This run uses the ASAP7 PDK with modified .lib files. The gates' delay, capacitance and power values were changed, so the results differ from those of the original ASAP7. The other PDK files (.lef, .gds, wire RC) are unchanged.

===== config.mk =====
export PLATFORM = asap7
export DESIGN_NAME = pc_eval_bp_flat
export DESIGN_NICKNAME = d
export VERILOG_FILES = /design/src/rtl/pc_eval_bp_if.sv /design/src/rtl/pc_eval_bp.sv /design/src/flat_wrapper.sv
export SDC_FILE = /design/constraint.sdc
export NUM_CORES = 1
export LEC_CHECK = 0
export ABC_AREA = 1
export BUFFER_PORTS_ARGS = -buffer_cell BUFx4_ASAP7_75t_R
export CAP_MARGIN = 25
export CORE_ASPECT_RATIO = 2
export CORE_MARGIN = 0.75
export CORE_UTILIZATION = 50
export CORNER = WC
export CTS_BUF_LIST = BUFx16f_ASAP7_75t_R
export DETAILED_ROUTE_END_ITERATION = 7
export GPL_ROUTABILITY_DRIVEN = 1
export PLACE_DENSITY = 0.69
export SLEW_MARGIN = 20
export SYNTH_ARGS = -nofsm -noshare
export SYNTH_HDL_FRONTEND = slang
export SYNTH_SLANG_ARGS = --single-unit
export WC_NLDM_LIB_FILES = /design/modified/asap7sc7p5t_AO_RVT_SS_nldm_211120.lib /design/modified/asap7sc7p5t_INVBUF_RVT_SS_nldm_220122.lib /design/modified/asap7sc7p5t_OA_RVT_SS_nldm_211120.lib /design/modified/asap7sc7p5t_SIMPLE_RVT_SS_nldm_211120.lib /design/modified/asap7sc7p5t_SEQ_RVT_SS_nldm_220123.lib

===== constraint.sdc =====
# times in ps, capacitances in fF
create_clock -name i_clk -period 910 [get_ports i_clk]
set_clock_uncertainty 20 [all_clocks]
set_input_delay 91 -clock i_clk [delete_from_list [all_inputs] [get_ports i_clk]]
set_output_delay 91 -clock i_clk [all_outputs]
set_load 2 [all_outputs]

===== src/rtl/pc_eval_bp_if.sv =====
// EX-stage resolution, IF-stage lookup and redirect bundle for pc_eval_bp.
// master = pipeline side (drives EX/IF inputs), slave = evaluator.
// All outputs besides the lookup pair are registered inside the evaluator.
interface pc_eval_bp_if #(
  parameter int WIDTH = 32,
  parameter int CNT_W = 16
);
  logic             i_Valid;
  logic             i_Br;
  logic [WIDTH-1:0] i_Br_PC;
  logic [WIDTH-1:0] i_PC;
  logic [WIDTH-1:0] i_ALU_rslt;
  logic [WIDTH-1:0] i_PPC;
  logic             i_NPC_Ctrl;
  logic [WIDTH-1:0] i_Lookup_PC;
  logic [WIDTH-1:0] o_Pred_PC;
  logic             o_Pred_Taken;
  logic [WIDTH-1:0] o_New_PC;
  logic             o_Flush;
  logic             o_PPC_Eq;
  logic [CNT_W-1:0] o_Mispred_Cnt;

  modport master (
    output i_Valid, i_Br, i_Br_PC, i_PC, i_ALU_rslt, i_PPC, i_NPC_Ctrl, i_Lookup_PC,
    input  o_Pred_PC, o_Pred_Taken, o_New_PC, o_Flush, o_PPC_Eq, o_Mispred_Cnt
  );

  modport slave (
    input  i_Valid, i_Br, i_Br_PC, i_PC, i_ALU_rslt, i_PPC, i_NPC_Ctrl, i_Lookup_PC,
    output o_Pred_PC, o_Pred_Taken, o_New_PC, o_Flush, o_PPC_Eq, o_Mispred_Cnt
  );
endinterface


===== src/rtl/pc_eval_bp.sv =====
// EX-stage next-PC evaluator with a direct-mapped 2-bit-counter branch target table.
// Latency: lookup is combinational; redirect/flush/stats are registered, 1 cycle after resolution.
// No backpressure: the EX instruction arriving while o_Flush=1 is wrong-path and is dropped.
module pc_eval_bp #(
  parameter int WIDTH   = 32,
  parameter int DEPTH   = 16,
  parameter int IDX_LSB = 2,
  parameter int CNT_W   = 16
) (
  input  logic         i_clk,
  input  logic         i_rst,
  pc_eval_bp_if.slave  bus
);
  localparam int IDX_W = $clog2(DEPTH);
  localparam int TAG_W = WIDTH - IDX_LSB - IDX_W;
  localparam logic [WIDTH-1:0] PC_STEP = WIDTH'(4);

  // Predictor table state
  logic [DEPTH-1:0] valid_q, valid_d;
  logic [TAG_W-1:0] tag_q    [DEPTH];
  logic [TAG_W-1:0] tag_d    [DEPTH];
  logic [WIDTH-1:0] target_q [DEPTH];
  logic [WIDTH-1:0] target_d [DEPTH];
  logic [1:0]       ctr_q    [DEPTH];
  logic [1:0]       ctr_d    [DEPTH];

  // Registered resolution outputs
  logic [WIDTH-1:0] new_pc_q, new_pc_d;
  logic             flush_q, flush_d;
  logic             ppc_eq_q, ppc_eq_d;
  logic [CNT_W-1:0] mis_cnt_q, mis_cnt_d;

  // IF-stage lookup signals
  logic [IDX_W-1:0] lk_idx;
  logic [TAG_W-1:0] lk_tag;
  logic             lk_hit;
  logic             lk_taken;

  // EX-stage resolution signals
  logic [IDX_W-1:0] ex_idx;
  logic [TAG_W-1:0] ex_tag;
  logic             ex_hit;
  logic             ex_taken;
  logic             accept;
  logic [WIDTH-1:0] actual;
  logic             mis;

  assign lk_idx = bus.i_Lookup_PC[IDX_LSB +: IDX_W];
  assign lk_tag = bus.i_Lookup_PC[WIDTH-1 -: TAG_W];
  assign ex_idx = bus.i_Br_PC[IDX_LSB +: IDX_W];
  assign ex_tag = bus.i_Br_PC[WIDTH-1 -: TAG_W];

  // Same-cycle prediction from pre-update table contents (no write bypass)
  always_comb begin
    lk_hit   = valid_q[lk_idx] && (tag_q[lk_idx] == lk_tag);
    lk_taken = lk_hit && ctr_q[lk_idx][1];
  end

  assign bus.o_Pred_Taken  = lk_taken;
  assign bus.o_Pred_PC     = lk_taken ? target_q[lk_idx] : (bus.i_Lookup_PC + PC_STEP);
  assign bus.o_New_PC      = new_pc_q;
  assign bus.o_Flush       = flush_q;
  assign bus.o_PPC_Eq      = ppc_eq_q;
  assign bus.o_Mispred_Cnt = mis_cnt_q;

  // Resolve the EX instruction: actual next PC, mispredict, and the redirect/stat updates
  always_comb begin
    accept   = bus.i_Valid && !flush_q;
    ex_taken = !bus.i_NPC_Ctrl;
    actual   = bus.i_NPC_Ctrl ? bus.i_PC : bus.i_ALU_rslt;
    mis      = (actual != bus.i_PPC);
    ex_hit   = valid_q[ex_idx] && (tag_q[ex_idx] == ex_tag);

    new_pc_d  = new_pc_q;
    ppc_eq_d  = ppc_eq_q;
    mis_cnt_d = mis_cnt_q;
    flush_d   = 1'b0;
    if (accept) begin
      new_pc_d = actual;
      flush_d  = mis;
      ppc_eq_d = !mis;
      if (mis && (mis_cnt_q != {CNT_W{1'b1}})) begin
        mis_cnt_d = mis_cnt_q + CNT_W'(1);
      end
    end
  end

  // Train the table for accepted branches; wrong-path instructions leave it untouched
  always_comb begin
    valid_d  = valid_q;
    tag_d    = tag_q;
    target_d = target_q;
    ctr_d    = ctr_q;
    if (accept && bus.i_Br) begin
      if (ex_hit) begin
        if (ex_taken) begin
          ctr_d[ex_idx]    = (ctr_q[ex_idx] == 2'b11) ? 2'b11 : ctr_q[ex_idx] + 2'd1;
          target_d[ex_idx] = bus.i_ALU_rslt;
        end else begin
          ctr_d[ex_idx] = (ctr_q[ex_idx] == 2'b00) ? 2'b00 : ctr_q[ex_idx] - 2'd1;
        end
      end else if (ex_taken) begin
        valid_d[ex_idx]  = 1'b1;
        tag_d[ex_idx]    = ex_tag;
        target_d[ex_idx] = bus.i_ALU_rslt;
        ctr_d[ex_idx]    = 2'b10;
      end
    end
  end

  // Control state: reset wins over any same-cycle resolution or training
  always_ff @(posedge i_clk) begin
    if (i_rst) begin
      valid_q   <= '0;
      new_pc_q  <= '0;
      flush_q   <= 1'b0;
      ppc_eq_q  <= 1'b1;
      mis_cnt_q <= '0;
      for (int i = 0; i < DEPTH; i++) begin
        ctr_q[i] <= 2'b01;
      end
    end else begin
      valid_q   <= valid_d;
      new_pc_q  <= new_pc_d;
      flush_q   <= flush_d;
      ppc_eq_q  <= ppc_eq_d;
      mis_cnt_q <= mis_cnt_d;
      ctr_q     <= ctr_d;
    end
  end

  // Tag/target payload needs no reset: it is only observed behind a valid bit
  always_ff @(posedge i_clk) begin
    tag_q    <= tag_d;
    target_q <= target_d;
  end
endmodule


===== src/flat_wrapper.sv =====
// flat-port wrapper written by rule: the top's interface ports become plain ports
module pc_eval_bp_flat 
#(
  parameter int WIDTH   = 32,
  parameter int DEPTH   = 16,
  parameter int IDX_LSB = 2,
  parameter int CNT_W   = 16
)
  (i_clk, i_rst, bus_i_Valid, bus_i_Br, bus_i_Br_PC, bus_i_PC, bus_i_ALU_rslt, bus_i_PPC, bus_i_NPC_Ctrl, bus_i_Lookup_PC, bus_o_Pred_PC, bus_o_Pred_Taken, bus_o_New_PC, bus_o_Flush, bus_o_PPC_Eq, bus_o_Mispred_Cnt);
  pc_eval_bp_if #(.WIDTH(WIDTH), .CNT_W(CNT_W)) bus_i ();
  input  logic i_clk;
  input  logic i_rst;
  input wire logic [$bits(bus_i.i_Valid)-1:0] bus_i_Valid;
  input wire logic [$bits(bus_i.i_Br)-1:0] bus_i_Br;
  input wire logic [$bits(bus_i.i_Br_PC)-1:0] bus_i_Br_PC;
  input wire logic [$bits(bus_i.i_PC)-1:0] bus_i_PC;
  input wire logic [$bits(bus_i.i_ALU_rslt)-1:0] bus_i_ALU_rslt;
  input wire logic [$bits(bus_i.i_PPC)-1:0] bus_i_PPC;
  input wire logic [$bits(bus_i.i_NPC_Ctrl)-1:0] bus_i_NPC_Ctrl;
  input wire logic [$bits(bus_i.i_Lookup_PC)-1:0] bus_i_Lookup_PC;
  output wire logic [$bits(bus_i.o_Pred_PC)-1:0] bus_o_Pred_PC;
  output wire logic [$bits(bus_i.o_Pred_Taken)-1:0] bus_o_Pred_Taken;
  output wire logic [$bits(bus_i.o_New_PC)-1:0] bus_o_New_PC;
  output wire logic [$bits(bus_i.o_Flush)-1:0] bus_o_Flush;
  output wire logic [$bits(bus_i.o_PPC_Eq)-1:0] bus_o_PPC_Eq;
  output wire logic [$bits(bus_i.o_Mispred_Cnt)-1:0] bus_o_Mispred_Cnt;
  assign bus_i.i_Valid = bus_i_Valid;
  assign bus_i.i_Br = bus_i_Br;
  assign bus_i.i_Br_PC = bus_i_Br_PC;
  assign bus_i.i_PC = bus_i_PC;
  assign bus_i.i_ALU_rslt = bus_i_ALU_rslt;
  assign bus_i.i_PPC = bus_i_PPC;
  assign bus_i.i_NPC_Ctrl = bus_i_NPC_Ctrl;
  assign bus_i.i_Lookup_PC = bus_i_Lookup_PC;
  assign bus_o_Pred_PC = bus_i.o_Pred_PC;
  assign bus_o_Pred_Taken = bus_i.o_Pred_Taken;
  assign bus_o_New_PC = bus_i.o_New_PC;
  assign bus_o_Flush = bus_i.o_Flush;
  assign bus_o_PPC_Eq = bus_i.o_PPC_Eq;
  assign bus_o_Mispred_Cnt = bus_i.o_Mispred_Cnt;
  pc_eval_bp #(.WIDTH(WIDTH), .DEPTH(DEPTH), .IDX_LSB(IDX_LSB), .CNT_W(CNT_W)) u_core (.i_clk(i_clk), .i_rst(i_rst), .bus(bus_i));
endmodule

===== asap7_excerpts/config.mk =====
# Excerpt of asap7/config.mk
# A value set with ?= is a default, which the design's own settings replace.
export DONT_USE_CELLS          = *x1p*_ASAP7* *xp*_ASAP7*
export DONT_USE_CELLS          += SDF* ICG*
export MIN_ROUTING_LAYER       ?= M2
export MIN_CLK_ROUTING_LAYER   ?= M4
export MAX_ROUTING_LAYER       ?= M7

===== asap7_excerpts/tech.lef =====
# Excerpt of asap7/lef/asap7_tech_1x_201209.lef
LAYER M1
  TYPE ROUTING ;
  DIRECTION VERTICAL ;
  PITCH 0.036 ;
  WIDTH 0.018 ;
END M1
LAYER M2
  TYPE ROUTING ;
  DIRECTION HORIZONTAL ;
  WIDTH 0.018 ;
  PITCH 0.045 0.036 ;
END M2
LAYER M3
  TYPE ROUTING ;
  DIRECTION VERTICAL ;
  PITCH 0.036 ;
  WIDTH 0.018 ;
END M3
LAYER M4
  TYPE ROUTING ;
  DIRECTION HORIZONTAL ;
  PITCH 0.048 ;
  WIDTH 0.024 ;
END M4
LAYER M5
  TYPE ROUTING ;
  DIRECTION VERTICAL ;
  PITCH 0.048 ;
  WIDTH 0.024 ;
END M5
LAYER M6
  TYPE ROUTING ;
  DIRECTION HORIZONTAL ;
  PITCH 0.064 ;
  WIDTH 0.032 ;
END M6
LAYER M7
  TYPE ROUTING ;
  DIRECTION VERTICAL ;
  PITCH 0.064 ;
  WIDTH 0.032 ;
  TYPE ROUTING ;
  DIRECTION VERTICAL ;
END M7
# Excerpt of asap7/lef/asap7sc7p5t_28_R_1x_220121a.lef
SITE asap7sc7p5t
  CLASS CORE ;
  SIZE 0.054 BY 0.270 ;
END asap7sc7p5t

===== asap7_excerpts/setRC.tcl =====
# Excerpt of asap7/setRC.tcl
# Resistance in kohm and capacitance in fF, per um of wire. Final timing uses extracted values instead.
set_layer_rc -layer M2 -resistance 4.62311E-02 -capacitance 1.84542E-01
set_layer_rc -layer M3 -resistance 3.63251E-02 -capacitance 1.53955E-01
set_layer_rc -layer M4 -resistance 2.03083E-02 -capacitance 1.89434E-01
set_layer_rc -layer M5 -resistance 1.93005E-02 -capacitance 1.71593E-01
set_layer_rc -layer M6 -resistance 1.18619E-02 -capacitance 1.76146E-01
set_layer_rc -layer M7 -resistance 1.25311E-02 -capacitance 1.47030E-01
set_wire_rc -signal -resistance 3.23151E-02 -capacitance 1.73323E-01
set_wire_rc -clock -resistance 5.13971E-02 -capacitance 1.44549E-01

===== asap7_excerpts/modified/cells.lib =====
/* Modified .lib (not the original ASAP7 values) */
/* An excerpt, not the whole library; the values are the modified ones that the flow read. It holds,
   for a selection of cell families, the type with the most instances after synthesis (run 1). It
   also covers part of the worst setup path after layout (run 1). Some of that path's arcs have
   their delay table, with only the index points near the path's slews and loads. The other tables
   are samples, cut to their first index points. Units and nominal conditions, the same in each
   file, are given once. Other cells, attributes and tables are omitted. */
/* /design/modified/asap7sc7p5t_AO_RVT_SS_nldm_211120.lib (modified) */
library (asap7sc7p5t_AO_RVT_SS_nldm_211120) {
  delay_model : table_lookup;
  capacitive_load_unit (1,ff);
  leakage_power_unit : "1pW";
  time_unit : "1ps";
  voltage_unit : "1V";
  nom_voltage : 0.63;
  lu_table_template (delay_template_7x7_x1) {
    variable_1 : input_net_transition;
    variable_2 : total_output_net_capacitance;
  }
  power_lut_template (power_template_7x7_x1) {
    variable_1 : input_transition_time;
    variable_2 : total_output_net_capacitance;
  }
  cell (AO21x1_ASAP7_75t_R) {
    area : 0.08748;
    leakage_power () {
      value : 654.184;
    }
    pin (Y) {
      direction : output;
      function : "(A1 * A2) + (B)";
      timing () {
        related_pin : "A1";
        timing_sense : positive_unate;
        timing_type : combinational;
        cell_rise (delay_template_7x7_x1) {
          index_1 ("5, 10");
          index_2 ("0.72, 1.44");
          values ( \
            "24.2851, 29.4528", \
            "25.5278, 30.6986" \
          );
        }
      }
      internal_power () {
        related_pin : "B";
        when : "(!A1 * !A2)";
        rise_power (power_template_7x7_x1) {
          index_1 ("5, 10");
          index_2 ("0.72, 1.44, 2.88");
          values ( \
            "0.0941268, 0.0972146, 0.0995744", \
            "0.0914003, 0.0946076, 0.0971904" \
          );
        }
      }
    }
    pin (A1) {
      direction : input;
      capacitance : 0.617407;
    }
    pin (A2) {
      direction : input;
      capacitance : 0.633902;
    }
    pin (B) {
      direction : input;
      capacitance : 0.634969;
    }
  }
}
/* /design/modified/asap7sc7p5t_INVBUF_RVT_SS_nldm_220122.lib (modified) */
library (asap7sc7p5t_INVBUF_RVT_SS_nldm_211120) {
  lu_table_template (delay_template_7x7_x1) {
    variable_1 : input_net_transition;
    variable_2 : total_output_net_capacitance;
  }
  cell (BUFx2_ASAP7_75t_R) {
    area : 0.0729;
    leakage_power () {
      value : 1112.68;
    }
    pin (Y) {
      direction : output;
      function : "A";
    }
    pin (A) {
      direction : input;
      capacitance : 0.52676;
    }
  }
  cell (BUFx5_ASAP7_75t_R) {
    area : 0.11664;
    pin (Y) {
      direction : output;
      function : "A";
      timing () {
        related_pin : "A";
        timing_sense : positive_unate;
        timing_type : combinational;
        cell_rise (delay_template_7x7_x1) {
          index_1 ("10, 20, 40");
          index_2 ("23.04, 46.08");
          values ( \
            "48.1562, 72.7442", \
            "51.1379, 75.7283", \
            "57.0362, 81.7206" \
          );
        }
      }
    }
    pin (A) {
      direction : input;
      capacitance : 0.611015;
    }
  }
  cell (INVx1_ASAP7_75t_R) {
    area : 0.04374;
    leakage_power () {
      value : 268.72;
    }
    pin (Y) {
      direction : output;
      function : "!A";
    }
    pin (A) {
      direction : input;
      capacitance : 0.480376;
    }
  }
  cell (INVx3_ASAP7_75t_R) {
    area : 0.0729;
    pin (Y) {
      direction : output;
      function : "!A";
      timing () {
        related_pin : "A";
        timing_sense : negative_unate;
        timing_type : combinational;
        cell_fall (delay_template_7x7_x1) {
          index_1 ("80, 160, 320");
          index_2 ("1.44, 2.88, 5.76, 11.52");
          values ( \
            "20.992, 27.6058, 37.8144, 52.4287", \
            "28.1908, 37.4121, 51.7109, 72.4067", \
            "37.6784, 50.533, 70.3265, 99.5526" \
          );
        }
      }
    }
    pin (A) {
      direction : input;
      capacitance : 1.363;
    }
  }
}
/* /design/modified/asap7sc7p5t_OA_RVT_SS_nldm_211120.lib (modified) */
library (asap7sc7p5t_OA_RVT_SS_nldm_211120) {
  lu_table_template (delay_template_7x7_x1) {
    variable_1 : input_net_transition;
    variable_2 : total_output_net_capacitance;
  }
  cell (OA21x2_ASAP7_75t_R) {
    area : 0.10206;
    pin (Y) {
      direction : output;
      function : "(A1 * B) + (A2 * B)";
      timing () {
        related_pin : "A2";
        timing_sense : positive_unate;
        timing_type : combinational;
        cell_fall (delay_template_7x7_x1) {
          index_1 ("160, 320");
          index_2 ("1.44, 2.88, 5.76");
          values ( \
            "58.5409, 63.3614, 70.9956", \
            "73.5707, 78.892, 87.0537" \
          );
        }
      }
    }
    pin (A1) {
      direction : input;
      capacitance : 0.589956;
    }
    pin (A2) {
      direction : input;
      capacitance : 0.624363;
    }
    pin (B) {
      direction : input;
      capacitance : 0.611349;
    }
  }
  cell (OAI21x1_ASAP7_75t_R) {
    area : 0.11664;
    leakage_power () {
      value : 954.605;
    }
    pin (Y) {
      direction : output;
      function : "(!A1 * !A2) + (!B)";
    }
    pin (A1) {
      direction : input;
      capacitance : 1.18248;
    }
    pin (A2) {
      direction : input;
      capacitance : 1.00552;
    }
    pin (B) {
      direction : input;
      capacitance : 1.34269;
    }
  }
}
/* /design/modified/asap7sc7p5t_SIMPLE_RVT_SS_nldm_211120.lib (modified) */
library (asap7sc7p5t_SIMPLE_RVT_SS_nldm_211120) {
  lu_table_template (delay_template_7x7_x1) {
    variable_1 : input_net_transition;
    variable_2 : total_output_net_capacitance;
  }
  power_lut_template (power_template_7x7_x1) {
    variable_1 : input_transition_time;
    variable_2 : total_output_net_capacitance;
  }
  cell (AND3x1_ASAP7_75t_R) {
    area : 0.08748;
    leakage_power () {
      value : 1236.4;
    }
    pin (Y) {
      direction : output;
      function : "(A * B * C)";
      timing () {
        related_pin : "A";
        timing_sense : positive_unate;
        timing_type : combinational;
        cell_rise (delay_template_7x7_x1) {
          index_1 ("5, 10, 20");
          index_2 ("0.72, 1.44, 2.88");
          values ( \
            "33.0103, 39.0153, 49.4332", \
            "34.2563, 40.2259, 50.6736", \
            "37.1125, 43.0997, 53.54" \
          );
        }
      }
    }
    pin (A) {
      direction : input;
      capacitance : 0.658402;
    }
    pin (B) {
      direction : input;
      capacitance : 0.61336;
    }
    pin (C) {
      direction : input;
      capacitance : 0.612412;
    }
  }
  cell (MAJx2_ASAP7_75t_R) {
    area : 0.13122;
    leakage_power () {
      value : 2044.89;
    }
    pin (Y) {
      direction : output;
      function : "(A * B) + (A * C) + (B * C)";
      timing () {
        related_pin : "A";
        timing_sense : positive_unate;
        timing_type : combinational;
        cell_rise (delay_template_7x7_x1) {
          index_1 ("5, 10, 20");
          index_2 ("1.44, 2.88, 5.76");
          values ( \
            "27.9048, 33.0876, 42.0626", \
            "29.2472, 34.4155, 43.4014", \
            "32.0606, 37.2176, 46.1864" \
          );
        }
      }
    }
    pin (A) {
      direction : input;
      capacitance : 0.628144;
    }
    pin (B) {
      direction : input;
      capacitance : 1.18224;
    }
    pin (C) {
      direction : input;
      capacitance : 0.997362;
    }
  }
  cell (NAND2x1_ASAP7_75t_R) {
    area : 0.08748;
    leakage_power () {
      value : 448.756;
    }
    pin (Y) {
      direction : output;
      function : "(!A) + (!B)";
      timing () {
        related_pin : "A";
        timing_sense : negative_unate;
        timing_type : combinational;
        cell_rise (delay_template_7x7_x1) {
          index_1 ("20, 40");
          index_2 ("1.44, 2.88");
          values ( \
            "24.116, 33.1506", \
            "31.2412, 40.4327" \
          );
        }
      }
    }
    pin (A) {
      direction : input;
      capacitance : 0.776915;
    }
    pin (B) {
      direction : input;
      capacitance : 0.776533;
    }
  }
  cell (NAND3x1_ASAP7_75t_R) {
    area : 0.16038;
    pin (Y) {
      direction : output;
      function : "(!A) + (!B) + (!C)";
      timing () {
        related_pin : "A";
        timing_sense : negative_unate;
        timing_type : combinational;
        cell_fall (delay_template_7x7_x1) {
          index_1 ("20, 40");
          index_2 ("0.72, 1.44, 2.88");
          values ( \
            "13.634, 16.9908, 22.982", \
            "17.1805, 21.7224, 29.1045" \
          );
        }
      }
    }
    pin (A) {
      direction : input;
      capacitance : 1.01245;
    }
    pin (B) {
      direction : input;
      capacitance : 0.983732;
    }
    pin (C) {
      direction : input;
      capacitance : 0.940195;
    }
  }
  cell (NOR2x1_ASAP7_75t_R) {
    area : 0.08748;
    leakage_power () {
      value : 1095.55;
    }
    pin (Y) {
      direction : output;
      function : "(!A * !B)";
      timing () {
        related_pin : "A";
        timing_sense : negative_unate;
        timing_type : combinational;
        cell_fall (delay_template_7x7_x1) {
          index_1 ("10, 20, 40, 80");
          index_2 ("0.72, 1.44, 2.88, 5.76");
          values ( \
            "12.0761, 15.3303, 21.6186, 34.0036", \
            "15.3171, 18.5838, 24.8631, 37.2708", \
            "20.8197, 24.9435, 31.645, 43.8809", \
            "28.6724, 34.215, 43.2927, 57.6594" \
          );
        }
      }
      internal_power () {
        related_pin : "B";
        rise_power (power_template_7x7_x1) {
          index_1 ("5, 10, 20");
          index_2 ("0.72, 1.44, 2.88");
          values ( \
            "0.153994, 0.156235, 0.157466", \
            "0.149865, 0.152554, 0.154803", \
            "0.146535, 0.148722, 0.152079" \
          );
        }
      }
    }
    pin (A) {
      direction : input;
      capacitance : 1.05303;
    }
    pin (B) {
      direction : input;
      capacitance : 1.07033;
    }
  }
  cell (OR3x1_ASAP7_75t_R) {
    area : 0.08748;
    leakage_power () {
      value : 636.922;
    }
    pin (Y) {
      direction : output;
      function : "(A) + (B) + (C)";
      timing () {
        related_pin : "A";
        timing_sense : positive_unate;
        timing_type : combinational;
        cell_rise (delay_template_7x7_x1) {
          index_1 ("5, 10, 20");
          index_2 ("0.72, 1.44, 2.88");
          values ( \
            "19.2508, 24.1277, 33.4729", \
            "20.996, 25.8969, 35.2861", \
            "24.4764, 29.3513, 38.6338" \
          );
        }
      }
    }
    pin (A) {
      direction : input;
      capacitance : 0.604097;
    }
    pin (B) {
      direction : input;
      capacitance : 0.561993;
    }
    pin (C) {
      direction : input;
      capacitance : 0.562566;
    }
  }
  cell (XOR2x2_ASAP7_75t_R) {
    area : 0.16038;
    leakage_power () {
      value : 1448.27;
    }
    pin (Y) {
      direction : output;
      function : "(A * !B) + (!A * B)";
      timing () {
        related_pin : "A";
        timing_sense : positive_unate;
        timing_type : combinational;
        when : "!B";
        cell_rise (delay_template_7x7_x1) {
          index_1 ("5, 10, 20");
          index_2 ("1.44, 2.88, 5.76");
          values ( \
            "40.1718, 47.5969, 60.3904", \
            "41.9431, 49.3524, 62.1368", \
            "44.9945, 52.4035, 65.1673" \
          );
        }
      }
    }
    pin (A) {
      direction : input;
      capacitance : 0.754057;
    }
    pin (B) {
      direction : input;
      capacitance : 0.802029;
    }
  }
}
/* /design/modified/asap7sc7p5t_SEQ_RVT_SS_nldm_220123.lib (modified) */
library (asap7sc7p5t_SEQ_RVT_SS_nldm_220123) {
  lu_table_template (delay_template_7x7) {
    variable_1 : input_net_transition;
    variable_2 : total_output_net_capacitance;
  }
  power_lut_template (passive_power_template_7x1) {
    variable_1 : input_transition_time;
  }
  cell (DFFHQNx1_ASAP7_75t_R) {
    area : 0.2916;
    leakage_power () {
      value : 1164.85;
    }
    pin (QN) {
      direction : output;
      function : "IQN";
      timing () {
        related_pin : "CLK";
        timing_sense : non_unate;
        timing_type : rising_edge;
        cell_rise (delay_template_7x7) {
          index_1 ("5, 10");
          index_2 ("0.72, 1.44, 2.88");
          values ( \
            "76.4718, 84.9535, 98.8419", \
            "78.4776, 86.9535, 100.848" \
          );
        }
      }
    }
    pin (CLK) {
      direction : input;
      capacitance : 0.500235;
      internal_power () {
        when : "(!D * !QN)";
        fall_power (passive_power_template_7x1) {
          index_1 ("5, 10");
          values ( \
            "0.541562, 0.539039" \
          );
        }
      }
    }
    pin (D) {
      direction : input;
      capacitance : 0.587693;
    }
    ff (IQN,IQNN) {
      clocked_on : "CLK";
      next_state : "!D";
    }
  }
}

(results with the modified .lib)
### Use of the excerpt's cells after synthesis (run 1)

Instances and area
* NOR2x1: count 1220, area of all instances 106.726 um2
* AO21x1: count 1165, area of all instances 101.914 um2
* DFFHQNx1: count 1026, area of all instances 299.182 um2
* NAND2x1: count 649, area of all instances 56.775 um2
* INVx1: count 577, area of all instances 25.238 um2
* BUFx2: count 489, area of all instances 35.648 um2
* OAI21x1: count 429, area of all instances 50.039 um2
* OA21x2: count 406, area of all instances 41.436 um2
* NAND3x1: count 131, area of all instances 21.010 um2
* OR3x1: count 96, area of all instances 8.398 um2
* XOR2x2: count 55, area of all instances 8.821 um2
* AND3x1: count 54, area of all instances 4.724 um2
* BUFx5: count 6, area of all instances 0.700 um2
* MAJx2: count 2, area of all instances 0.262 um2
* INVx3: count 2, area of all instances 0.146 um2
* other types (29): count 752, area of all instances 91.650 um2
* all cells: count 7059, area of all instances 852.668 um2

### Cell delays on the worst setup path of the routed design (run 1)

Extracted parasitics: loads include the wires, and delays are computed at the effective capacitance, not at the whole load.

* path type: input to output
* input arrival: 91.0 ps

Arc by arc
* BUFx10: pins A->Y, edge in and out rise->rise, wire delay to the input 0.1 ps, slew at the input 0.3 ps, fanout 39, load capacitance 44.27 fF, cell delay 32.9 ps
* INVx3: pins A->Y, edge in and out rise->fall, wire delay to the input 16.5 ps, slew at the input 83.5 ps, fanout 2, load capacitance 3.13 fF, cell delay 28.8 ps
* BUFx24: pins A->Y, edge in and out fall->fall, wire delay to the input 0.3 ps, slew at the input 31.8 ps, fanout 135, load capacitance 149.89 fF, cell delay 45.3 ps
* OA21x2: pins A2->Y, edge in and out fall->fall, wire delay to the input 66.6 ps, slew at the input 216.3 ps, fanout 1, load capacitance 0.71 fF, cell delay 61.3 ps
* OA21x2: pins B->Y, edge in and out fall->fall, wire delay to the input 0.1 ps, slew at the input 18.1 ps, fanout 1, load capacitance 0.58 fF, cell delay 22.4 ps
* INVx1: pins A->Y, edge in and out fall->rise, wire delay to the input 0.0 ps, slew at the input 14.3 ps, fanout 1, load capacitance 1.09 fF, cell delay 16.4 ps
* NAND3x1: pins A->Y, edge in and out rise->fall, wire delay to the input 0.1 ps, slew at the input 21.5 ps, fanout 1, load capacitance 0.55 fF, cell delay 13.1 ps
* INVx1: pins A->Y, edge in and out fall->rise, wire delay to the input 0.0 ps, slew at the input 18.7 ps, fanout 1, load capacitance 1.14 fF, cell delay 18.4 ps
* NOR2x1: pins A->Y, edge in and out rise->fall, wire delay to the input 0.1 ps, slew at the input 23.0 ps, fanout 2, load capacitance 3.03 fF, cell delay 26.2 ps
* INVx1: pins A->Y, edge in and out fall->rise, wire delay to the input 0.7 ps, slew at the input 35.2 ps, fanout 1, load capacitance 1.12 fF, cell delay 23.5 ps
* NAND3x1: pins A->Y, edge in and out rise->fall, wire delay to the input 0.1 ps, slew at the input 27.4 ps, fanout 1, load capacitance 0.82 fF, cell delay 15.5 ps
* NAND2x1: pins B->Y, edge in and out fall->rise, wire delay to the input 0.1 ps, slew at the input 18.2 ps, fanout 2, load capacitance 4.30 fF, cell delay 38.2 ps
* NOR2x1: pins A->Y, edge in and out rise->fall, wire delay to the input 1.5 ps, slew at the input 71.4 ps, fanout 1, load capacitance 1.00 fF, cell delay 29.0 ps
* NAND2x1: pins B->Y, edge in and out fall->rise, wire delay to the input 0.1 ps, slew at the input 27.3 ps, fanout 2, load capacitance 2.50 fF, cell delay 30.6 ps
* NOR2x1: pins A->Y, edge in and out rise->fall, wire delay to the input 0.2 ps, slew at the input 44.6 ps, fanout 1, load capacitance 0.87 fF, cell delay 22.6 ps
* NAND2x1: pins B->Y, edge in and out fall->rise, wire delay to the input 0.1 ps, slew at the input 20.9 ps, fanout 1, load capacitance 0.63 fF, cell delay 16.5 ps
* BUFx5: pins A->Y, edge in and out rise->rise, wire delay to the input 0.0 ps, slew at the input 19.8 ps, fanout 32, load capacitance 44.67 fF, cell delay 63.3 ps
* OAI21x1: pins A1->Y, edge in and out rise->fall, wire delay to the input 19.2 ps, slew at the input 135.6 ps, fanout 1, load capacitance 0.80 fF, cell delay 23.6 ps
* NAND2x1: pins A->Y, edge in and out fall->rise, wire delay to the input 0.1 ps, slew at the input 26.8 ps, fanout 1, load capacitance 1.86 fF, cell delay 29.1 ps
* BUFx4: pins A->Y, edge in and out rise->rise, wire delay to the input 0.4 ps, slew at the input 37.2 ps, fanout 1, load capacitance 2.13 fF, cell delay 36.0 ps

* arrival: 789.9 ps
* required time: 799.0 ps
* slack: 9.1 ps

(results with the modified .lib)
==> results of run 1 <==
[kinds of logic (layout without fill, tap and decap cells)]
logic type / count (synthesis) / count (layout) / share of synthesized area [%]
buffers and inverters: 1179 / 1098 / 8.48
flip-flops: 1026 / 1026 / 35.1
AND/OR/NAND/NOR: 2261 / 2261 / 24.8
XOR/XNOR: 67 / 67 / 1.26
AO/OA/AOI/OAI: 2524 / 2524 / 30.3
adder cells (fa/ha/maj): 2 / 2 / 0.0308
[synthesized netlist by cell type, drive strengths merged, types with 2 or more instances]
master and count:
OR3 96, OAI22 59, AND4 11, AO22 17, NOR3 37, NAND3 131
OA22 43, XNOR2 12, AOI21 173, AND3 54, AO221 18, XOR2 55
OAI21 429, INV 587, BUF 592, NOR2 1223, MAJ 2, AO21 1252
OA21 406, AND2 29, AOI22 16, OR2 10, NAND2 666, OR4 2
AOI221 6, DFFHQN 1026, OA211 69, AO32 29, OA221 6
[layout make-up]
cell class	instances	area (um^2)
clock buffer	53	17.0
clock inverter	40	4.80
fill	9174	809
inverter	587	26.3
multi-input combinational	4854	481
sequential	1026	299
tap	541	15.8
timing repair buffer	418	47.2
[through the flow]
stage	setup slack, ps	cells
after floorplan	173	7059
after global placement	37.2	7407
after detailed placement	36.2	7407
after CTS	34.6	7512
after global routing	4.80	7519
final	9.11	7519
[metal layers]
layer / GRT usage (%) / vias to the layer above
M7: 0 / -
M6: 0 / 0
M5: 1.81 / 2
M4: 3.40 / 228
M3: 28.8 / 4155
M2: 35.5 / 34500
M1: - / 23000
[registers in the layout, indices dropped and copies added, names as in the netlist]
name and count:
u_core.bus.o_Flush 1, u_core.valid_q 16, u_core.ctr_q 32, u_core.bus.o_PPC_Eq 1
u_core.bus.o_Mispred_Cnt 16, u_core.bus.o_New_PC 32, u_core.target_q 512, u_core.tag_q 416
[worst max path at each step]
| stage | to | start | slack [ps] | depth (start not counted) |
|---|---|---|---|---|
| 2_1_floorplan | bus_o_Pred_PC[10] | bus_i_Lookup_PC[2] | 173 | 17 |
| 3_3_place_gp | bus_o_Pred_PC[26] | bus_i_Lookup_PC[3] | 37 | 16 |
| 3_5_place_dp | bus_o_Pred_PC[26] | bus_i_Lookup_PC[3] | 36 | 16 |
| 4_1_cts | bus_o_Pred_PC[26] | bus_i_Lookup_PC[3] | 35 | 16 |
| 5_1_grt | bus_o_Pred_PC[22] | bus_i_Lookup_PC[2] | 5 | 18 |
| 6_report | bus_o_Pred_PC[3] | bus_i_Lookup_PC[2] | 9 | 20 |
[where the power goes]
group	switching [mW]	internal, mW	total [mW]
Sequential	0.119	1.57	1.69
Combinational	0.342	0.359	0.705
Clock	0.403	0.333	0.736
Total	0.864	2.26	3.13
[timing repair]
action                                  CTS  global route
hold buffers                             12             0
endpoints found under the setup margin    0             2
hold endpoints to repair                 45             0
gates resized for setup                   0             1
setup buffers                             0             0
==> results.py, run 1 <==
metrics = {
    "status": {
        "status": "completed",
    },
    "route": {
        "drtAntennaViolNets": 0,
        "viasPerCell": 8.23,
        "top_layer_used": "M6",
        "vias": 61800,
        "wl_um": 22500,
        "wl_per_cell_um": 2.99,
        "dr_wl_m4_um": 2970,
        "m3_length_um": 10800,
        "drc": 0,
        "wl_m2_um": 8380,
        "drtIter0Drc": 1388,
        "firstDrtPassIters": 6,
    },
    "clock_network": {
        "insertion_delay_ps": 105,
        "cts-root-buf": "BUFx16f",
        "clk_path_buf_depth": 3,
        "cts_buffers": 53,
        "cts_max_level": 2,
        "cts_tree": "built",
        "numClockSinks": 1026,
        "clk_pin_slew_ps": 20,
    },
    "final_layout": {
        "n_antenna_cell": 0,
        "nets": 7105,
        "syn2layout_area_growth_pct": 4.55,
        "drive_gt1_share_pct": 18.0,
        "mostFrequentLayoutCell": "NOR2x1",
        "fin_util_pct": 52.4,
        "fin_area_um2": 891,
        "final_cell_mix": "1220 x NOR2x1, 1165 x AO21x1, 1026 x DFFHQNx1, 649 x NAND2x1, 581 x INVx1",
    },
    "placement": {
        "port_buffers": 245,
        "hpwl_um": 13700,
        "gp_congestion": 0.592,
        "placed_cell_area_um2": 866,
    },
    "critical_path": {
        "reg2reg_depth": 18,
        "crit_family": "buffers and inverters",
        "arrival_ps": 790,
        "crit_path_top_delay_cell": "BUFx5",
        "r2r_setup_slack_ps": 144,
        "worst_setup_path_end_kind": "primary output",
        "worstPathCellList": "BUFx10 -> INVx3 -> BUFx24 -> OA21x2 -> OA21x2 -> INVx1 -> NAND3x1 -> INVx1 -> NOR2x1 -> INVx1 -> NAND3x1 -> NAND2x1 -> NOR2x1 -> NAND2x1 -> NOR2x1 -> NAND2x1 -> BUFx5 -> OAI21x1 -> NAND2x1 -> BUFx4",
        "cp.required_ps": 799,
        "critPathBufInv": 8,
        "crit_type": "in -> out",
        "worst_path_most_repeated_cell": "NAND2x1",
        "r2r_end": "u_core.tag_q[281]$_DFFE_PP_",
        "path_max_fanout": 135,
        "r2r-start": "u_core.tag_q[407]$_DFFE_PP_",
        "crit_path_start_kind": "input port",
        "critPathMaxStageDelay_ps": 63,
    },
    "hold_path": {
        "hold_path_end": "u_core.tag_q[323]$_DFFE_PP_",
        "hold_depth": 2,
        "hold_class": "in -> reg",
        "hp-start": "bus_i_Br_PC[17]",
    },
    "logic_synthesis": {
        "synth.net_count": 7224,
        "ys_seq_area_share_pct": 35.1,
        "synthesis.area_um2": 853,
        "synthFlopType": "DFFHQNx1",
        "ys_seq_elements": 1026,
        "synthTopCellsByArea": "DFFHQNx1 35%, NOR2x1 13%, AO21x1 12%, NAND2x1 6.7%, OAI21x1 5.9%",
        "yosysWarnings": 1,
        "ys_types": 44,
        "synth_top_area_share_pct": 35.1,
        "synthArstFlopShare_pct": 0,
        "synthCells": 7059,
        "synth_top_cell_by_area": "DFFHQNx1",
        "syn_area_per_cell_um2": 0.121,
    },
    "power_and_ir_drop": {
        "vdd_drop_max_mv": 2.15,
        "finalPower_mw": 3.13,
        "pwr_density_cell_nw_per_um2": 3510,
        "static-leakage-power_nw": 4910,
    },
    "floorplan": {
        "fp.dieW_um": 30.7,
        "row_count": 216,
        "die_h_um": 59.9,
        "start_util_pct": 50.1,
        "io_pins": 248,
        "core_um2": 1700,
        "die_area_um2": 1840,
    },
    "timing": {
        "tightestPinTransition_ps": 269,
        "rsz0062_at_grt": "no",
        "finalCriticalPeriod_ps": 901,
        "hold_violations": 0,
        "final.period_utilization_pct": 99.0,
        "hold_ws_ps": 14.5,
        "tns_ps": 0,
        "slew_headroom_pct": 15.8,
        "setup_viol": 0,
        "slew_viol_final": 0,
        "max_freq_mhz": 1110,
    },
    "grt": {
        "grt_max_degree": 136,
        "grt_overflow": 0,
        "grt_pass1_vias": 52800,
        "grtUsageTotal_pct": 14.3,
        "grt_first_pass_wirelength_um": 32300,
    },
    "run": {
        "drv_cap": 0,
    },
}
Power figures use the tool's default switching activity.
==> run 2: changes to the inputs <==
==> constraint.sdc (replaced) <==
# times in ps, capacitances in fF
create_clock -name i_clk -period 910 [get_ports i_clk]
set_clock_uncertainty 20 [all_clocks]
set_input_delay 136.5 -clock i_clk [delete_from_list [all_inputs] [get_ports i_clk]]
set_output_delay 136.5 -clock i_clk [all_outputs]
set_load 2 [all_outputs]
(results with the modified .lib)
==> run 2 against run 1 <==
Hold slack improved by 37 ps. Routed wire length decreased by 0.43%. Largest power group unchanged. Register-to-register slack improved by 18 ps. Largest cell class unchanged.
==> results.py, run 2 (same netlist as run 1, synthesis figures left out) <==
metrics = {
    "clock_network": {
        "cts_max_level": 2,
        "cts_buffers": 52,
        "cts-root-buf": "BUFx16f",
        "cts_setup_buffers": 0,
        "cts-resized-gates": 0,
        "cts_hold_buf": 0,
        "cts_tree": "built",
        "insertion_delay_ps": 105,
        "clk_pin_slew_ps": 24,
        "numClockSinks": 1026,
        "clk_path_buf_depth": 3,
    },
    "timing": {
        "slew_headroom_pct": 19.0,
        "tns_ps": 0,
        "setup_slack_ps": 15.5,
        "hold_violations": 0,
        "final.period_utilization_pct": 98.3,
        "max_freq_mhz": 1120,
        "finalCriticalPeriod_ps": 894,
        "tightestPinTransition_ps": 259,
        "hold_ws_ps": 52.0,
        "rsz0062_at_grt": "yes",
        "setup_viol": 0,
        "slew_viol_final": 0,
    },
    "final_layout": {
        "top_register": "u_core.target_q",
        "instances_no_fill": 7536,
        "top_regs": "u_core.target_q: 512 flops, u_core.tag_q: 416 flops",
        "largest_reg_flops": 512,
        "n_antenna_cell": 0,
        "fin_util_pct": 52.5,
        "mostFrequentLayoutCell": "NOR2x1",
        "syn2layout_area_growth_pct": 4.71,
        "fillers": 9126,
        "drive_gt1_share_pct": 18.3,
        "final_cell_mix": "1220 x NOR2x1, 1165 x AO21x1, 1026 x DFFHQNx1, 645 x NAND2x1, 579 x INVx1",
        "nets": 7116,
    },
    "power_and_ir_drop": {
        "pwr_density_cell_nw_per_um2": 3510,
        "vdd_drop_max_mv": 2.26,
        "static-leakage-power_nw": 4920,
    },
    "placement": {
        "gp_congestion": 0.594,
        "dpl.cell_count": 7437,
        "port_buffers": 245,
        "hpwl_um": 14200,
        "dpl_worst_slack_ps": 10.5,
    },
    "critical_path": {
        "cp.required_ps": 754,
        "r2r_end": "u_core.tag_q[255]$_DFFE_PP_",
        "crit_type": "in -> out",
        "reg2reg_depth": 18,
        "crit_path_start_kind": "input port",
        "worst_setup_path_end_kind": "primary output",
        "arrival_ps": 738,
        "critPathMaxStageDelay_ps": 74,
        "r2r-start": "u_core.tag_q[407]$_DFFE_PP_",
        "worstPathCellList": "BUFx10 -> INVx3 -> BUFx24 -> NAND2x1 -> AND3x1 -> OR3x1 -> AND3x1 -> NOR2x1 -> NAND2x1 -> NAND2x1 -> NAND2x1 -> NOR2x1 -> NAND2x1 -> NOR2x1 -> BUFx10 -> NAND3x1 -> NAND2x1 -> BUFx4",
        "path_max_fanout": 50,
        "r2r_setup_slack_ps": 162,
        "setup.worst_path.start": "bus_i_Lookup_PC[2]",
        "worst_path_most_repeated_cell": "NAND2x1",
        "critPathCapture": "bus_o_Pred_PC[22]",
        "crit_path_top_delay_cell": "AND3x1",
    },
    "route": {
        "drtAntennaViolNets": 0,
        "drc": 0,
        "viasPerCell": 8.16,
        "wl_per_cell_um": 2.97,
        "firstDrtPassIters": 6,
        "wl_um": 22400,
        "drtIter0Drc": 1328,
        "vias": 61500,
    },
    "floorplan": {
        "io_pins": 248,
        "row_count": 216,
        "die_area_um2": 1840,
        "core_um2": 1700,
        "start_util_pct": 50.1,
        "die_h_um": 59.9,
        "fp.dieW_um": 30.7,
    },
    "grt": {
        "grt_max_degree": 118,
        "grtUsageTotal_pct": 14.2,
        "grt_pass1_vias": 53000,
        "grt_overflow": 0,
        "grt_first_pass_wirelength_um": 32200,
    },
    "status": {
        "status": "completed",
    },
    "hold_path": {
        "hold_class": "in -> reg",
        "hold_depth": 2,
    },
    "run": {
        "drv_cap": 0,
    },
}
-- run 2: critical path: cells and delay by family --
kind / cells / cell delay (ps)
buf+inv: 5 / 174
simple gates: 13 / 385
-- run 2: where the power goes --
group | leakage (nW) | switching, mW | total (mW) | internal [mW]
Combinational | 3490 | 0.342 | 0.705 | 0.360
Clock | 240 | 0.407 | 0.737 | 0.329
Sequential | 1190 | 0.119 | 1.69 | 1.57
-- run 2: how the worst min path moves through the flow --
stage,startpoint,endpoint
after CTS,bus_i_Br_PC[22],u_core.tag_q[198]$_DFFE_PP_
after detailed placement,u_core.tag_q[322]$_DFFE_PP_,u_core.tag_q[322]$_DFFE_PP_
after global routing,bus_i_Br_PC[22],u_core.tag_q[172]$_DFFE_PP_
after global placement,u_core.bus.o_Mispred_Cnt[8]$_SDFFE_PP0P_,u_core.bus.o_Mispred_Cnt[8]$_SDFFE_PP0P_
after floorplan,u_core.bus.o_Mispred_Cnt[13]$_SDFFE_PP0P_,u_core.bus.o_Mispred_Cnt[13]$_SDFFE_PP0P_
final,bus_i_Br_PC[12],u_core.tag_q[318]$_DFFE_PP_
-- run 2: through the flow --
step | cell area [um^2] | power (mW)
2_1_floorplan | 853 | 2.33
3_3_place_gp | 870 | 2.42
3_5_place_dp | 870 | 2.43
4_1_cts | 892 | 3.13
5_1_grt | 893 | 3.20
6_report | 893 | 3.13
-- run 2: routing by layer --
layer,vias up,wire (um),GRT usage (%)
M2,34200,8240,34.8
M1,23000,-,-
M4,215,3010,3.79
M6,2,0,0
M3,3965,10800,28.8
M5,8,389,1.88
M7,-,1,0
-- run 2: final cells by class --
| cell class | instances | area, um^2 | area share [%] |
|---|---|---|---|
| multi-input cells | 4854 | 482 | 53.9 |
| flip-flops and latches | 1026 | 299 | 33.5 |
| repair buffers | 430 | 48.0 | 5.38 |
| inverters | 587 | 26.3 | 2.94 |
| clock buffers | 52 | 16.7 | 1.87 |
| well taps | 541 | 15.8 | 1.77 |
| clock inverters | 46 | 5.28 | 0.591 |
==> run 3: changes to the inputs <==
Settings changed: CORE_UTILIZATION 50 to 60, PLACE_DENSITY 0.69 to 0.8.
(results with the modified .lib)
==> run 3 against run 2 <==
Power barely moved. Worst setup slack worse by 5.8 ps. Sequential cell count did not move. Combinational power increased by 2%. Via count rose by 3.5%. First-iteration DRC count grew 5.1%. Fmax decreased by 0.65%. Largest cell class unchanged. Largest power group unchanged.
==> results.py, run 3 (same netlist as run 1, synthesis figures left out) <==
metrics = {
    "timing": {
        "tightestPinTransition_ps": 267,
        "setup_viol": 0,
        "final.period_utilization_pct": 98.9,
        "finalCriticalPeriod_ps": 900,
        "hold_ws_ps": 49.7,
        "hold_violations": 0,
        "slew_viol_final": 0,
        "rsz0062_at_grt": "yes",
        "setup_slack_ps": 9.70,
        "slew_headroom_pct": 16.6,
        "max_freq_mhz": 1110,
    },
    "route": {
        "viasPerCell": 8.38,
        "wl_per_cell_um": 3.12,
        "firstDrtPassIters": 4,
        "drtIter0Drc": 1396,
        "wl_um": 23700,
        "drc": 0,
        "drtAntennaViolNets": 0,
        "vias": 63600,
    },
    "hold_path": {
        "hold_class": "in -> reg",
        "hold_path_end": "u_core.tag_q[146]$_DFFE_PP_",
        "hold_depth": 2,
        "hp-start": "bus_i_Br_PC[22]",
    },
    "power_and_ir_drop": {
        "switching_share_pct": 28.0,
        "p_int_mw": 2.25,
        "pwr_density_cell_nw_per_um2": 3480,
        "vdd_drop_max_mv": 3.36,
        "clockPowerShare_pct": 23.1,
        "pwr-share-seq_pct": 54.0,
        "power_frac_comb_pct": 22.9,
        "static-leakage-power_nw": 5070,
        "p_switching_uw": 879,
    },
    "critical_path": {
        "worst_setup_path_end_kind": "primary output",
        "crit_path_start_kind": "input port",
        "r2r_setup_slack_ps": 178,
        "worst_path_most_repeated_cell": "NAND2x1",
        "reg2reg_depth": 18,
        "worstPathCellList": "BUFx8 -> INVx3 -> NOR2x1 -> BUFx10 -> NAND2x1 -> OA211x2 -> AOI21x1 -> OAI21x1 -> AOI21x1 -> NOR2x1 -> NAND2x1 -> INVx1 -> NAND2x1 -> NOR2x1 -> NAND2x1 -> BUFx6f -> OAI21x1 -> NAND2x1 -> BUFx4",
        "critPathMaxStageDelay_ps": 48,
        "r2r-start": "u_core.tag_q[361]$_DFFE_PP_",
        "path_max_fanout": 29,
        "cp.required_ps": 754,
        "crit_path_top_delay_cell": "OA211x2",
        "crit_type": "in -> out",
        "arrival_ps": 744,
        "r2r_end": "u_core.tag_q[73]$_DFFE_PP_",
    },
    "floorplan": {
        "row_count": 197,
        "io_pins": 248,
        "die_h_um": 54.8,
        "start_util_pct": 60.2,
        "core_um2": 1420,
        "fp.dieW_um": 28.2,
        "die_area_um2": 1540,
    },
    "clock_network": {
        "cts_buffers": 50,
        "clk_pin_slew_ps": 22,
        "clk_path_buf_depth": 3,
        "cts-root-buf": "BUFx16f",
        "insertion_delay_ps": 106,
        "numClockSinks": 1026,
        "cts_tree": "built",
        "cts_max_level": 2,
    },
    "grt": {
        "grt_pass1_vias": 57600,
        "grt_overflow": 0,
        "grt_first_pass_wirelength_um": 34100,
        "grt_max_degree": 80,
        "grtUsageTotal_pct": 17.9,
    },
    "final_layout": {
        "nets": 7219,
        "final_cell_mix": "1220 x NOR2x1, 1165 x AO21x1, 1026 x DFFHQNx1, 644 x NAND2x1, 575 x INVx1",
        "top_register": "u_core.target_q",
        "syn2layout_area_growth_pct": 5.70,
        "drive_gt1_share_pct": 19.5,
        "instances_no_fill": 7588,
        "largest_reg_flops": 512,
        "n_antenna_cell": 0,
        "top_regs": "u_core.target_q: 512 flops, u_core.tag_q: 416 flops",
        "mostFrequentLayoutCell": "NOR2x1",
    },
    "status": {
        "status": "completed",
    },
    "placement": {
        "dpl_worst_slack_ps": 18.4,
        "port_buffers": 245,
        "gp_congestion": 0.640,
        "hpwl_um": 16600,
        "dpl.cell_count": 7489,
    },
    "run": {
        "drv_cap": 0,
    },
}
## run 3: cell types whose count changed in the layout (fill, tap and decap cells not counted), moves of 3 or more
cell / delta
INVx3: -4
BUFx10: +5
BUFx3: +31
INVx4: +3
BUFx5: -5
BUFx24: -5
BUFx2: +43
BUFx6f: +29
INVx1: -4
BUFx16f: +3
## run 3: worst max path at each step
stage / start / to / slack, ps / cells after the start
floorplan: bus_i_Lookup_PC[2] / bus_o_Pred_PC[10] / 82 / 17
global placement: bus_i_Lookup_PC[3] / bus_o_Pred_PC[14] / 21 / 17
detailed placement: bus_i_Lookup_PC[2] / bus_o_Pred_PC[23] / 18 / 16
CTS: bus_i_Lookup_PC[2] / bus_o_Pred_PC[23] / 17 / 16
global route: bus_i_Lookup_PC[3] / bus_o_Pred_PC[24] / -3 / 19
finish: bus_i_Lookup_PC[3] / bus_o_Pred_PC[23] / 10 / 19
## run 3: final cells by class
type	instances	area, um^2
timing repair buffer	535	58.2
clock inverter	43	5.66
tap	493	14.4
inverter	587	26.3
clock buffer	50	16.0
sequential	1026	299
multi-input combinational	4854	482
fill	7440	515
## run 3: worst max-delay path, delay by kind of cell
family          cells  cell delay [ps]
buf+inv             6              185
simple gates        8              197
compound gates      5              182
## run 3: power groups by stage
| stage | Combinational [mW] | Sequential [mW] | Clock, mW |
|---|---|---|---|
| 6_report | 0.718 | 1.69 | 0.725 |
| 5_1_grt | 0.743 | 1.70 | 0.748 |
| 4_1_cts | 0.711 | 1.69 | 0.720 |
| 3_5_place_dp | 0.707 | 1.73 | 0 |
| 3_3_place_gp | 0.698 | 1.73 | 0 |
| 2_1_floorplan | 0.610 | 1.72 | 0 |
## run 3: metal layers
metal / wire, um / global-route usage, %
M7: 55 / 0.351
M6: 4 / 0.00807
M5: 1580 / 7.43
M2: 6490 / 34.4
M3: 12600 / 41.1
M4: 2920 / 3.35
## run 3: through the flow
step / power, mW / area (um^2) / util [%] / TNS (ps)
2_1_floorplan: 2.33 / 853 / - / 0
3_3_place_gp: 2.42 / 877 / 61.9 / 0
3_5_place_dp: 2.44 / 878 / 62.0 / 0
4_1_cts: 3.12 / 899 / 63.5 / 0
5_1_grt: 3.19 / 901 / 63.6 / -6.51
6_report: 3.13 / 901 / 63.6 / 0
## run 3: repair_timing
action | 4_1_cts | 5_1_grt
hold buffers | 0 | 0
setup buffers | 0 | 1
gates resized for setup | 0 | 10
setup endpoints to repair | 0 | 15
